<file path="src/rtl/alu_seq_pkg.sv">
// Shared types for the ALU command sequencer: command/response records and
// the issue state machine encoding.
package alu_seq_pkg;

  localparam int OP_W     = 2;
  localparam int DATA_W   = 4;
  localparam int STATUS_W = 4;

  // One queued operation heading for the ALU operand ports.
  typedef struct packed {
    logic [OP_W-1:0]   op;
    logic [DATA_W-1:0] A;
    logic [DATA_W-1:0] B;
  } alu_cmd_t;

  // One captured ALU answer, tagged with the opcode that produced it.
  typedef struct packed {
    logic [OP_W-1:0]     op;
    logic [DATA_W-1:0]   result;
    logic [STATUS_W-1:0] status;
  } alu_rsp_t;

  typedef enum logic [1:0] {
    IDLE  = 2'd0,
    RUN   = 2'd1,
    STALL = 2'd2
  } seq_state_t;

endpackage

</file>
<file path="src/rtl/alu_seq_fifo.sv">
// Synchronous FIFO with occupancy count. Pointers carry one extra MSB so
// full and empty are told apart when the index bits match. Pushes while
// full and pops while empty are ignored.
module alu_seq_fifo #(
  parameter int WIDTH = 8,
  parameter int DEPTH = 4
) (
  input  logic                     clk_i,
  input  logic                     rst_ni,
  input  logic                     push_i,
  input  logic [WIDTH-1:0]         data_i,
  input  logic                     pop_i,
  output logic [WIDTH-1:0]         data_o,
  output logic                     full_o,
  output logic                     empty_o,
  output logic [$clog2(DEPTH):0]   count_o
);

  localparam int AW = $clog2(DEPTH);

  logic [WIDTH-1:0] mem_q [DEPTH];
  logic [AW:0]      wrPtr_q;
  logic [AW:0]      rdPtr_q;
  logic             doPush;
  logic             doPop;

  assign full_o  = (wrPtr_q[AW] != rdPtr_q[AW]) && (wrPtr_q[AW-1:0] == rdPtr_q[AW-1:0]);
  assign empty_o = (wrPtr_q == rdPtr_q);
  assign count_o = wrPtr_q - rdPtr_q;
  assign doPush  = push_i && !full_o;
  assign doPop   = pop_i && !empty_o;
  assign data_o  = mem_q[rdPtr_q[AW-1:0]];

  // Advance read/write pointers; they wrap naturally modulo 2*DEPTH.
  always_ff @(posedge clk_i or negedge rst_ni) begin
    if (!rst_ni) begin
      wrPtr_q <= '0;
      rdPtr_q <= '0;
    end else begin
      if (doPush) wrPtr_q <= wrPtr_q + (AW+1)'(1);
      if (doPop)  rdPtr_q <= rdPtr_q + (AW+1)'(1);
    end
  end

  // Storage array; contents need no reset because the pointers gate visibility.
  always_ff @(posedge clk_i) begin
    if (doPush) mem_q[wrPtr_q[AW-1:0]] <= data_i;
  end

endmodule

</file>
<file path="src/rtl/alu_cmd_sequencer.sv">
// Initiator for a fixed-latency registered ALU. Commands are queued, issued
// one per cycle onto registered operand ports, tracked through a valid/op
// shift register, and their results captured into a response queue.
// Issue is credit-limited so a result always has a response slot waiting.
// N and M must match the widths declared in alu_seq_pkg.
// Optional build macro ALU_SEQ_ERRCNT_EN adds o_err_cnt, a saturating count
// of captured responses whose status is non-zero.
module alu_cmd_sequencer
  import alu_seq_pkg::*;
#(
  parameter int N       = OP_W,
  parameter int M       = DATA_W,
  parameter int DEPTH   = 4,
  parameter int ALU_LAT = 1
) (
  input  logic                i_clk,
  input  logic                i_reset,
  input  logic                i_cmd_valid,
  output logic                o_cmd_ready,
  input  logic [N-1:0]        i_cmd_op,
  input  logic [M-1:0]        i_cmd_A,
  input  logic [M-1:0]        i_cmd_B,
  output logic [N-1:0]        o_alu_op,
  output logic [M-1:0]        o_alu_A,
  output logic [M-1:0]        o_alu_B,
  input  logic [M-1:0]        i_alu_result,
  input  logic [STATUS_W-1:0] i_alu_status,
  output logic                o_rsp_valid,
  input  logic                i_rsp_ready,
  output logic [N-1:0]        o_rsp_op,
  output logic [M-1:0]        o_rsp_result,
  output logic [STATUS_W-1:0] o_rsp_status,
  output logic                o_busy
`ifdef ALU_SEQ_ERRCNT_EN
  ,
  output logic [7:0]          o_err_cnt
`endif
);

  localparam int CNT_W  = $clog2(DEPTH) + 1;
  localparam int STAGES = ALU_LAT + 1;
  localparam int LAST   = STAGES - 1;
  localparam logic [CNT_W:0] DEPTH_LIM = (CNT_W+1)'(DEPTH);

  alu_cmd_t         cmdIn;
  alu_cmd_t         cmdHead;
  alu_rsp_t         rspIn;
  alu_rsp_t         rspHead;
  logic             cmdFull;
  logic             cmdEmpty;
  logic [CNT_W-1:0] cmdCount;
  logic             rspFull;
  logic             rspEmpty;
  logic [CNT_W-1:0] rspCount;

  logic             cmdPush;
  logic             rspPush;
  logic             rspPop;
  logic             issue;
  logic             credit;
  logic [CNT_W:0]   inflightCnt;
  logic [CNT_W:0]   creditSum;
  logic [CNT_W:0]   cmdCountNext;
  logic             cmdEmptyNext;

  seq_state_t       state_q;
  seq_state_t       state_d;
  logic [N-1:0]     aluOp_q;
  logic [M-1:0]     aluA_q;
  logic [M-1:0]     aluB_q;
  logic [STAGES-1:0] vldPipe_q;
  logic [N-1:0]     opPipe_q [STAGES];

  assign cmdIn.op = i_cmd_op;
  assign cmdIn.A  = i_cmd_A;
  assign cmdIn.B  = i_cmd_B;

  assign o_cmd_ready = !cmdFull;
  assign cmdPush     = i_cmd_valid && o_cmd_ready;

  alu_seq_fifo #(
    .WIDTH($bits(alu_cmd_t)),
    .DEPTH(DEPTH)
  ) u_cmd_fifo (
    .clk_i  (i_clk),
    .rst_ni (i_reset),
    .push_i (cmdPush),
    .data_i (cmdIn),
    .pop_i  (issue),
    .data_o (cmdHead),
    .full_o (cmdFull),
    .empty_o(cmdEmpty),
    .count_o(cmdCount)
  );

  assign rspIn.op     = opPipe_q[LAST];
  assign rspIn.result = i_alu_result;
  assign rspIn.status = i_alu_status;
  assign rspPush      = vldPipe_q[LAST] && !rspFull;
  assign o_rsp_valid  = !rspEmpty;
  assign rspPop       = o_rsp_valid && i_rsp_ready;

  alu_seq_fifo #(
    .WIDTH($bits(alu_rsp_t)),
    .DEPTH(DEPTH)
  ) u_rsp_fifo (
    .clk_i  (i_clk),
    .rst_ni (i_reset),
    .push_i (rspPush),
    .data_i (rspIn),
    .pop_i  (rspPop),
    .data_o (rspHead),
    .full_o (rspFull),
    .empty_o(rspEmpty),
    .count_o(rspCount)
  );

  // Response outputs read zero whenever nothing is waiting, including reset.
  assign o_rsp_op     = o_rsp_valid ? rspHead.op     : '0;
  assign o_rsp_result = o_rsp_valid ? rspHead.result : '0;
  assign o_rsp_status = o_rsp_valid ? rspHead.status : '0;

  // Count results still travelling through the ALU.
  always_comb begin
    inflightCnt = '0;
    for (int i = 0; i < STAGES; i++) begin
      inflightCnt = inflightCnt + (CNT_W+1)'(vldPipe_q[i]);
    end
  end

  // A command may only go out if its result is guaranteed a response slot;
  // a pop in the same cycle is deliberately not credited.
  assign creditSum    = {1'b0, rspCount} + inflightCnt;
  assign credit       = (creditSum < DEPTH_LIM);
  assign issue        = !cmdEmpty && credit;
  assign cmdCountNext = {1'b0, cmdCount} + (CNT_W+1)'(cmdPush) - (CNT_W+1)'(issue);
  assign cmdEmptyNext = (cmdCountNext == '0);

  // Next-state logic: follows command queue occupancy and credit availability.
  always_comb begin
    state_d = state_q;
    case (state_q)
      IDLE: begin
        if (!cmdEmptyNext) state_d = RUN;
      end
      RUN: begin
        if (cmdEmptyNext)               state_d = IDLE;
        else if (!cmdEmpty && !credit)  state_d = STALL;
      end
      STALL: begin
        if (cmdEmptyNext)  state_d = IDLE;
        else if (credit)   state_d = RUN;
      end
      default: state_d = IDLE;
    endcase
  end

  // State register.
  always_ff @(posedge i_clk or negedge i_reset) begin
    if (!i_reset) state_q <= IDLE;
    else          state_q <= state_d;
  end

  // Drive operands on issue and shift each issue's valid bit and opcode
  // toward the capture point.
  always_ff @(posedge i_clk or negedge i_reset) begin
    if (!i_reset) begin
      aluOp_q   <= '0;
      aluA_q    <= '0;
      aluB_q    <= '0;
      vldPipe_q <= '0;
      for (int i = 0; i < STAGES; i++) opPipe_q[i] <= '0;
    end else begin
      if (issue) begin
        aluOp_q <= cmdHead.op;
        aluA_q  <= cmdHead.A;
        aluB_q  <= cmdHead.B;
      end
      vldPipe_q[0] <= issue;
      opPipe_q[0]  <= cmdHead.op;
      for (int i = 1; i < STAGES; i++) begin
        vldPipe_q[i] <= vldPipe_q[i-1];
        opPipe_q[i]  <= opPipe_q[i-1];
      end
    end
  end

  assign o_alu_op = aluOp_q;
  assign o_alu_A  = aluA_q;
  assign o_alu_B  = aluB_q;
  assign o_busy   = (state_q != IDLE) || (|vldPipe_q) || o_rsp_valid;

`ifdef ALU_SEQ_ERRCNT_EN
  logic [7:0] errCnt_q;

  // Saturating tally of captured responses that carried a non-zero status.
  always_ff @(posedge i_clk or negedge i_reset) begin
    if (!i_reset) begin
      errCnt_q <= '0;
    end else if (rspPush && (i_alu_status != '0) && (errCnt_q != 8'hFF)) begin
      errCnt_q <= errCnt_q + 8'd1;
    end
  end

  assign o_err_cnt = errCnt_q;
`else
  // Without the error counter nothing extra is observed about status.
`endif

endmodule

</file>
<file path="config.mk">
export PLATFORM = asap7
export DESIGN_NAME = alu_cmd_sequencer
export DESIGN_NICKNAME = d
export VERILOG_FILES = /design/src/rtl/alu_seq_pkg.sv /design/src/rtl/alu_seq_fifo.sv /design/src/rtl/alu_cmd_sequencer.sv
export SDC_FILE = /design/constraint.sdc
export NUM_CORES = 1
export LEC_CHECK = 0
export BUFFER_PORTS_ARGS = -buffer_cell BUFx4_ASAP7_75t_R
export CORE_ASPECT_RATIO = 1.5
export CORE_MARGIN = 0.5
export CORE_UTILIZATION = 35
export CORNER = TC
export CTS_CLUSTER_DIAMETER = 40
export DETAILED_ROUTE_END_ITERATION = 8
export HOLD_SLACK_MARGIN = 2.0
export SYNTH_ARGS = -nofsm -noshare
export SYNTH_HDL_FRONTEND = slang
export SYNTH_SLANG_ARGS = --single-unit
</file>
<file path="constraint.sdc">
# times in ps, capacitances in fF
create_clock -name i_clk -period 560 [get_ports i_clk]
set_clock_uncertainty 5 [all_clocks]
set_input_delay 56 -clock i_clk [delete_from_list [all_inputs] [get_ports i_clk]]
set_output_delay 56 -clock i_clk [all_outputs]
set_load 2 [all_outputs]
</file>
* Word-level counts from Yosys, hierarchy flattened
Memories as Yosys holds them, arrays and structs flattened.
Cells that the tools add are included.
** Storage, ports and cells
- Output and inout port bits :: 23
- Memories kept :: 2
- Word-level logic and storage cells :: 71
- Bits in latches :: 0
- Input port bits :: 22
- RAM bits :: 80
- Bits in read-only memories :: 0
- Register bits after elaboration :: 30
** Memory list
- u_cmd_fifo.mem_q :: words 4, width 10, read ports 1, clocked after Yosys merged registers in 0, wr ports 1, RTL line alu_seq_fifo.sv:21 : logic [WIDTH-1:0] mem_q [DEPTH];
- u_rsp_fifo.mem_q :: words 4, width 10, read ports 1, clocked after Yosys merged registers in 0, wr ports 1, RTL line alu_seq_fifo.sv:21
** Operators by class
- Equality and inequality tests :: 11
- $add $sub $neg :: 10
- Muxes and demuxes :: 13
- Magnitude comparators :: 1
- Shift-type cells :: 0
- Bitwise gates (word level) :: 0
- Reduce and logical (&&, ||, !) cells :: 23
- Divide/modulo/power cells :: 0
- Multipliers :: 0
** Operators with widths (count)
- adder 3 x 1 -> 3 bit, second input constant :: 4
- 2-to-1 mux 2 bit :: 6
- logical AND 1 bit :: 11
- 2-to-1 mux 4 bit :: 2
- equality test 3 bit :: 2
- inequality test 3 bit, second input constant :: 2
- case mux 2 bit (3 select lines) :: 1
- subtractor 3 bit :: 2
- zero test 1 bit :: 5
- adder 3 x 1 -> 4 bit :: 1
- adder 3 x 2 -> 4 bit :: 1
- equality test 2 bit :: 2
- zero test 4 bit :: 1
- < comparator 4 x 3 -> 1 bit, second input constant :: 1
- 2-to-1 mux 1 bit :: 4
- subtractor 4 x 1 -> 4 bit :: 1
- AND reduction 3 bit :: 1
- adder 1 x 1 -> 2 bit :: 1
- equality test 2 x 1 -> 1 bit, second input constant :: 1
- equality test 2 bit, second input constant :: 1
- zero test 2 bit :: 1
- logical OR 1 bit :: 2
- inequality test 1 bit :: 2
- inequality test 2 bit, second input constant :: 1
- other kinds (2) :: 2

* Logic depth before layout (Yosys ltp)
Gate-level depths: netlist of run 1.
- Depth in word-level cells :: 9
- Depth in mapped cells :: 9
- Mapped depth without buffers :: 7

* By module
From an unflattened synthesis of run 1, not the netlist that was laid out.
** Unflattened totals
- Cell total of the unflattened synthesis :: 551
- Area, all modules :: 77.157 um2
** Modules (own cells, without submodules)
- alu_seq_fifo :: area each 31.770 um2, sequential area each 13.938 um2, times used 2, cells each 228
- alu_cmd_sequencer :: area each 13.618 um2, sequential area each 6.823 um2, times used 1, cells each 95

* Least setup slack after synthesis of run 1
No wires, ideal clock.
- Path kind :: reg2reg
- Start point :: register u_rsp_fifo.wrPtr_q[1]
- End point :: register state_q[0]
- Path buffers :: 1
- Required time :: 536.0 ps
- Path slack :: 205.2 ps
- Library setup time :: 19.0 ps
- Cell stages (with the launch flop) :: 8
- Data arrival time :: 330.8 ps
- Period minus slack after synthesis :: 354.8 ps
- Cell sequence :: DFFASRHQNx1 > INVx1 > BUFx2 > FAx1 > INVx1 > AO211x2 > AND3x2 > OA31x2
** On the way
- Longest elaborated chain between the ends :: 8
- Elaborated cells on any way between the ends :: 15
- Classes of those cells :: add/sub: 3; order compare: 1; eq/ne: 3; mux: 3; reduce/logical: 5
** RTL lines
- from (decl) :: RTL line alu_seq_fifo.sv:22 : logic [AW:0] wrPtr_q;
- from (signal assigned) :: RTL line alu_seq_fifo.sv:40 : if (doPush) wrPtr_q <= wrPtr_q + (AW+1)'(1);
- subtractor 3 bit (*) :: RTL line alu_seq_fifo.sv:29 : assign count_o = wrPtr_q - rdPtr_q;
- adder 3 x 2 -> 4 bit (*) :: RTL line alu_cmd_sequencer.sv:133 : assign creditSum = {1'b0, rspCount} + inflightCnt;
- < comparator 4 x 3 -> 1 bit (*) :: RTL line alu_cmd_sequencer.sv:134 : assign credit = (creditSum < DEPTH_LIM);
- logical AND 1 bit :: RTL line alu_cmd_sequencer.sv:135 : assign issue = !cmdEmpty && credit;
- subtractor 4 x 1 -> 4 bit :: RTL line alu_cmd_sequencer.sv:136 : assign cmdCountNext = {1'b0, cmdCount} + (CNT_W+1)'(cmdPush) - (CNT_W+1)'(issue);
- zero test 4 bit :: RTL line alu_cmd_sequencer.sv:137 : assign cmdEmptyNext = (cmdCountNext == '0);
- inequality test 3 bit (no line), or another cell as far along
- AND reduction 3 bit (no line) / case mux 2 bit (3 select lines) (equally long branches)
- to (signal assigned) :: RTL line alu_cmd_sequencer.sv:161 : else state_q <= state_d;
- to (decl) :: RTL line alu_cmd_sequencer.sv:66 : seq_state_t state_q;
Every way passes the cells marked *; elsewhere a longest branch is shown, timed or not.
A chain may end at the register's enable or synchronous reset.

* Worst setup path after layout of run 1
- Start point :: register u_rsp_fifo.rdPtr_q[1]
- End point :: output port o_busy
** On the way
- Longest elaborated chain between the ends :: 3
** RTL lines
- from (decl) :: RTL line alu_seq_fifo.sv:23 : logic [AW:0] rdPtr_q;
- from (signal assigned) :: RTL line alu_seq_fifo.sv:41 : if (doPop) rdPtr_q <= rdPtr_q + (AW+1)'(1);
- equality test 3 bit :: RTL line alu_seq_fifo.sv:28 : assign empty_o = (wrPtr_q == rdPtr_q);
- zero test 1 bit :: RTL line alu_cmd_sequencer.sv:100 : assign o_rsp_valid = !rspEmpty;
- logical OR 1 bit :: RTL line alu_cmd_sequencer.sv:191 : assign o_busy = (state_q != IDLE) || (|vldPipe_q) || o_rsp_valid;
- to (decl) :: RTL line alu_cmd_sequencer.sv:33 : output logic o_busy
No other way between the ends.

==> results.toml, run 1 <==
[final_layout]
multi_input_area_um2 = 35.8
regArea_um2 = 34.7
drive_above_1_share = 0.351
syn_to_final_growth_pct = 11.2
nFillCells = 1079
fin_nets = 638
fin_cells = 753
stdcell_area_um2 = 86.3
antenna_cells = 0

[routing]
via_per_inst = 6.09
wl_m4_um = 82
postRouteAntennaNets = 0
wl_per_cell_um = 1.71
m2_length_um = 483
finalWirelength_mm = 1.29
drc = 0
via_count = 4588
drt-initial-drc-count = 133
dr.pass1.iters = 4
m3_wirelength_um = 687

[flow_run]
cap_violations = 0

[global_routing]
grt_overflow_total = 0
first_global_vias = 4552
grt_pass1_wl_mm = 2.12
grt_max_degree = 35
groute.usage.overall = 0.0652

[clock_network]
cts_root_buf = "BUFx4"
numCtsBuffers = 9
h-tree-depth = 3
cts_hold_buf = 1
clk_path_buf_depth = 2
cts-resized-gates = 0
tritoncts = "built"
cts_setup_buffers = 0
clk_latency_ps = 68
clkSinkCount = 110
clk_pin_slew_ps = 33

[timing]
fin_crit_ps = 445
fmax_mhz = 2250
rsz0062_at_grt = "false"
finalCritPeriodShare = 0.795
slew_headroom = 0.342
final-setup-viol-count = 0
hold_viol = 0
finalMaxSlewViolations = 0
tightest_slew_ps = 210
setup_tns_ps = 0

[setup_path]
cp-end-kind = "output pin"
worstSetupStartpoint = "u_rsp_fifo.rdPtr_q[1]"
path_max_fanout = 15
rr_worst_depth = 8
worstReg2RegStart = "u_rsp_fifo.rdPtr_q[0]"
worst_setup_path_start_kind = "flop"
crit_type = "flop to output pin"
r2r-end = "state_q[0]"
r2r_slack_ps = 127
critical_path_required_ps = 499
endpoint = "o_busy"
critPathArrivalTime_ps = 384

[place]
dp_hpwl_um = 920
dp.cells = 735
placed_area_um2 = 83.6
io_buffer_count = 44
place.gp.congestion = 0.561

[yosys]
ys_seq_area_frac = 0.447
netlist_area_um2 = 77.6
yosysWarnings = 1
syn_avg_cell_area_um2 = 0.138
ys_ff_latch = 110
yosysUniqueCellTypes = 37
syn_inst = 561

[die]
fp.coreArea_um2 = 219
dieArea_um2 = 253
floorplan.die.width_um = 13.2
die_h_um = 19.2
start_util = 0.355
num_rows = 67
pin_count = 45

[status]
outcome = "finished, final reports clean"

[worst_hold_path]
worstHoldPathType = "primary input to flop"
[sequential cells by signal (all words and copies together) (netlist names)]
register,count
o_alu_A,4
o_alu_B,4
o_alu_op,2
opPipe_q,4
state_q,2
u_cmd_fifo.mem_q,40
u_cmd_fifo.rdPtr_q,3
u_cmd_fifo.wrPtr_q,3
u_rsp_fifo.mem_q,40
u_rsp_fifo.rdPtr_q,3
u_rsp_fifo.wrPtr_q,3
vldPipe_q,2
[worst min-delay path by stage]
stage / startpoint / endpoint / depth (start not counted)
floorplan: i_reset / o_alu_A[0] / 0
global placement: opPipe_q[2] / opPipe_q[0] / 1
detailed placement: opPipe_q[2] / opPipe_q[0] / 1
CTS: i_reset / u_cmd_fifo.wrPtr_q[2] / 2
global route: i_cmd_A[1] / u_cmd_fifo.mem_q[1][5] / 2
finish: i_cmd_B[0] / u_cmd_fifo.mem_q[0][0] / 2
[Yosys cell counts]
| library cell | instances | area, µm² |
|---|---|---|
| AND2x2 | 4 | 0.350 |
| AND3x1 | 6 | 0.525 |
| AND3x2 | 1 | 0.102 |
| AND3x4 | 2 | 0.408 |
| AND4x1 | 2 | 0.204 |
| AO211x2 | 1 | 0.233 |
| AO21x1 | 39 | 3.41 |
| AO21x2 | 24 | 2.45 |
| AO31x2 | 1 | 0.233 |
| AOI21x1 | 2 | 0.233 |
| BUFx12f | 2 | 0.525 |
| BUFx2 | 16 | 1.17 |
| BUFx3 | 7 | 0.612 |
| BUFx6f | 11 | 1.60 |
| DFFASRHQNx1 | 30 | 11.4 |
| DFFHQNx1 | 80 | 23.3 |
| FAx1 | 2 | 0.408 |
| INVx1 | 69 | 3.02 |
| INVx2 | 2 | 0.117 |
| MAJx2 | 2 | 0.262 |
| NAND2x1 | 62 | 5.42 |
| NOR2x1 | 54 | 4.72 |
| OA211x2 | 40 | 4.67 |
| OA21x2 | 48 | 4.90 |
| OA22x2 | 1 | 0.146 |
| OA31x2 | 5 | 1.09 |
| OAI21x1 | 6 | 0.700 |
| OR2x2 | 2 | 0.175 |
| OR2x4 | 2 | 0.233 |
| OR3x1 | 13 | 1.14 |
| OR4x1 | 1 | 0.102 |
| OR5x1 | 1 | 0.117 |
| TIEHIx1 | 1 | 0.0437 |
| XNOR2x1 | 2 | 0.350 |
| XNOR2x2 | 11 | 1.76 |
| XOR2x1 | 3 | 0.525 |
| XOR2x2 | 6 | 0.962 |
[stage by stage]
step                 util  setup WS, ps  hold slack (ps)
detailed placement  0.382           132             42.8
global route        0.394          95.3             3.95
floorplan               -           205             29.8
global placement    0.382           143             42.1
CTS                 0.394           107             4.69
finish              0.394           115             8.55
[cell usage in the layout (no fill, tap or decap), types with 3 or more instances in the layout]
master,Yosys,layout
DFFASRHQNx1,30,30
NOR2x1,54,54
AO21x2,24,24
XNOR2x2,11,11
XOR2x2,6,6
XOR2x1,3,3
AO21x1,39,39
OR3x1,13,13
BUFx2,16,3
BUFx4,0,53
BUFx3,7,3
OAI21x1,6,6
NAND2x1,62,62
OA31x2,5,5
DFFHQNx1,80,80
AND3x1,6,6
OA211x2,40,40
AND2x2,4,4
OA21x2,48,48
INVx1,69,69
TIEHIx1,1,30
[worst max-delay path, cell delays in order (launching register included)]
cell and delay, ps:
DFFASRHQNx1 106, XOR2x2 59, NOR2x1 14, NAND2x1 61
OR5x1 48, BUFx4 27
[final cells by class]
class                      instances  area share
clock buffer                      14      0.0243
clock inverter                     2     0.00456
inverter                          71      0.0363
multi-input combinational        343       0.415
sequential                       110       0.402
tap                              134      0.0453
tie                               30      0.0152
timing repair buffer              49      0.0568
[routing by layer]
| layer | GRT usage | vias up | share of wire |
|---|---|---|---|
| M1 | - | 1890 | - |
| M2 | 0.135 | 2486 | 0.37 |
| M3 | 0.143 | 180 | 0.53 |
| M4 | 0.0144 | 32 | 0.064 |
| M5 | 0.0235 | 0 | 0.029 |
| M6 | 0 | 0 | 0 |
| M7 | 0 | - | 0 |
[cell families (layout without fill, tap and decap cells)]
family	count (synthesis)	after routing	synth area share
xor gates and xnor gates	22	22	0.0464
and+or+nand+nor	150	150	0.174
DFF	110	110	0.447
other	1	30	0.000563
buffers and inverters	107	136	0.0907
AOI/OAI and AO/OA	167	167	0.233
adders and majority gates	4	4	0.00864
Power of run 1 is left out: the tool's default activity adds up to more than one toggle a clock period on the data nets, which glitch-free logic cannot reach.
==> run 2: changes to the inputs <==
==> constraint.sdc (replaced) <==
# times in ps, capacitances in fF
create_clock -name i_clk -period 451 [get_ports i_clk]
set_clock_uncertainty 5 [all_clocks]
set_input_delay 45.1 -clock i_clk [delete_from_list [all_inputs] [get_ports i_clk]]
set_output_delay 45.1 -clock i_clk [all_outputs]
set_load 2 [all_outputs]
==> run 2 against run 1 <==
Effect of this change: register-to-register slack worse by 42 ps; sequential cell count unchanged; utilization increased by 0.82 points; setup slack worse by 75 ps; sequential share of layout area shrank 0.82 points; first-iteration DRC count fell by 20%; highest routed layer unchanged; critical path type unchanged.
==> results.toml, run 2 (same netlist as run 1, synthesis figures left out) <==
[clock_network]
tritoncts = "built"
h-tree-depth = 3
cts_setup_buffers = 0
cts-resized-gates = 0
clk_path_buf_depth = 2
numCtsBuffers = 9
clk_pin_slew_ps = 35
clk_latency_ps = 71
cts_hold_buf = 21
cts_root_buf = "BUFx4"
clkSinkCount = 110

[timing]
finalMaxSlewViolations = 0
tightest_slew_ps = 134
finalCritPeriodShare = 0.911
fmax_mhz = 2430
hold_viol = 0
slew_headroom = 0.583
final-setup-viol-count = 0
rsz0062_at_grt = "false"
fin_crit_ps = 411
setup_tns_ps = 0

[routing]
finalWirelength_mm = 1.33
via_per_inst = 6.10
drc = 0
m2_length_um = 519
highest_layer = "M5"
via_count = 4758
wl_per_cell_um = 1.70
dr.pass1.iters = 3
drt-initial-drc-count = 107
m3_wirelength_um = 711
wl_m4_um = 65
postRouteAntennaNets = 0

[place]
place.gp.congestion = 0.534
io_buffer_count = 44
dp_hpwl_um = 925

[setup_path]
rr_worst_depth = 6
critical_path_required_ps = 401
worstSetupStartpoint = "u_rsp_fifo.rdPtr_q[0]"
path_max_fanout = 15
cp-end-kind = "output pin"
path_buf_inv = 2
path_cells = "BUFx3 > XOR2x1 > NOR2x1 > NAND2x1 > OR5x1 > BUFx4"
crit_type = "flop to output pin"
r2r_slack_ps = 85
r2r-end = "state_q[1]"
critPathArrivalTime_ps = 361
worst_setup_path_start_kind = "flop"
critPathSlowestCell = "DFFASRHQNx1"
worstReg2RegStart = "u_rsp_fifo.wrPtr_q[1]"
cpPeakStageDelay_ps = 65
path_delay_family = "simple AND/OR/NAND/NOR gates"
critical_path_depth = 6

[worst_hold_path]
hold_depth = 3
hold_path_end = "u_cmd_fifo.mem_q[1][4]"
worstHoldPathType = "primary input to flop"
hold_start = "i_cmd_A[0]"

[global_routing]
groute.usage.overall = 0.0664
grt_max_degree = 43
first_global_vias = 4613
grt_overflow_total = 0
grt_pass1_wl_mm = 2.17

[die]
num_rows = 67
floorplan.die.width_um = 13.2
die_h_um = 19.2
fp.coreArea_um2 = 219
pin_count = 45
start_util = 0.355
dieArea_um2 = 253

[final_layout]
antenna_cells = 0
nFillCells = 1049
final_common_cell = "DFFHQNx1"
final_cell_mix = "DFFHQNx1, INVx1, NAND2x1"
syn_to_final_growth_pct = 13.5
fin_nets = 665
drive_above_1_share = 0.378

[status]
outcome = "finished, final reports clean"

[flow_run]
cap_violations = 0
run 2: changes by cell type in the layout (fill, tap and decap cells not counted), sizes merged:
cell	change
INV	+3
BUF	+24
run 2: through the flow:
| step | instance area, µm² | hold WS, ps | cells | setup WS (ps) | utilization |
|---|---|---|---|---|---|
| floorplan | 78.9 | 18.9 | 590 | 96.2 | - |
| global placement | 84.3 | 42.2 | 743 | 95.9 | 0.385 |
| detailed placement | 84.3 | 42.0 | 743 | 89.1 | 0.385 |
| CTS | 88.1 | 12.5 | 780 | 32.1 | 0.403 |
| global route | 88.1 | 7.06 | 780 | 17.4 | 0.403 |
| finish | 88.1 | 11.7 | 780 | 40.0 | 0.403 |
run 2: tightest hold or removal path: stages:
cell and delay, ps:
BUFx2 15, BUFx4 26, AO21x1 21
run 2: worst max path at each step:
stage                       endpoint  slack (ps)
after floorplan           state_q[0]          96
after global placement    state_q[1]          96
after detailed placement  state_q[1]          89
after CTS                     o_busy          32
after global routing          o_busy          17
final                         o_busy          40
run 2: per-layer routing:
| metal | GRT usage | up-vias |
|---|---|---|
| M1 | - | 1945 |
| M2 | 0.137 | 2644 |
| M3 | 0.148 | 145 |
| M4 | 0.0174 | 24 |
| M5 | 0.0177 | 0 |
| M6 | 0 | 0 |
| M7 | 0 | - |
run 2: layout make-up:
cell class / count / area [µm²] / share of cell area
tie: 30 / 1.31 / 0.0149
clock inverter: 5 / 0.642 / 0.00728
tap: 134 / 3.91 / 0.0444
inverter: 71 / 3.13 / 0.0356
clock buffer: 11 / 1.56 / 0.0177
timing repair buffer: 76 / 6.98 / 0.0793
sequential: 110 / 34.7 / 0.394
multi-input combinational: 343 / 35.8 / 0.407
Power of run 2 is left out for the same reason.
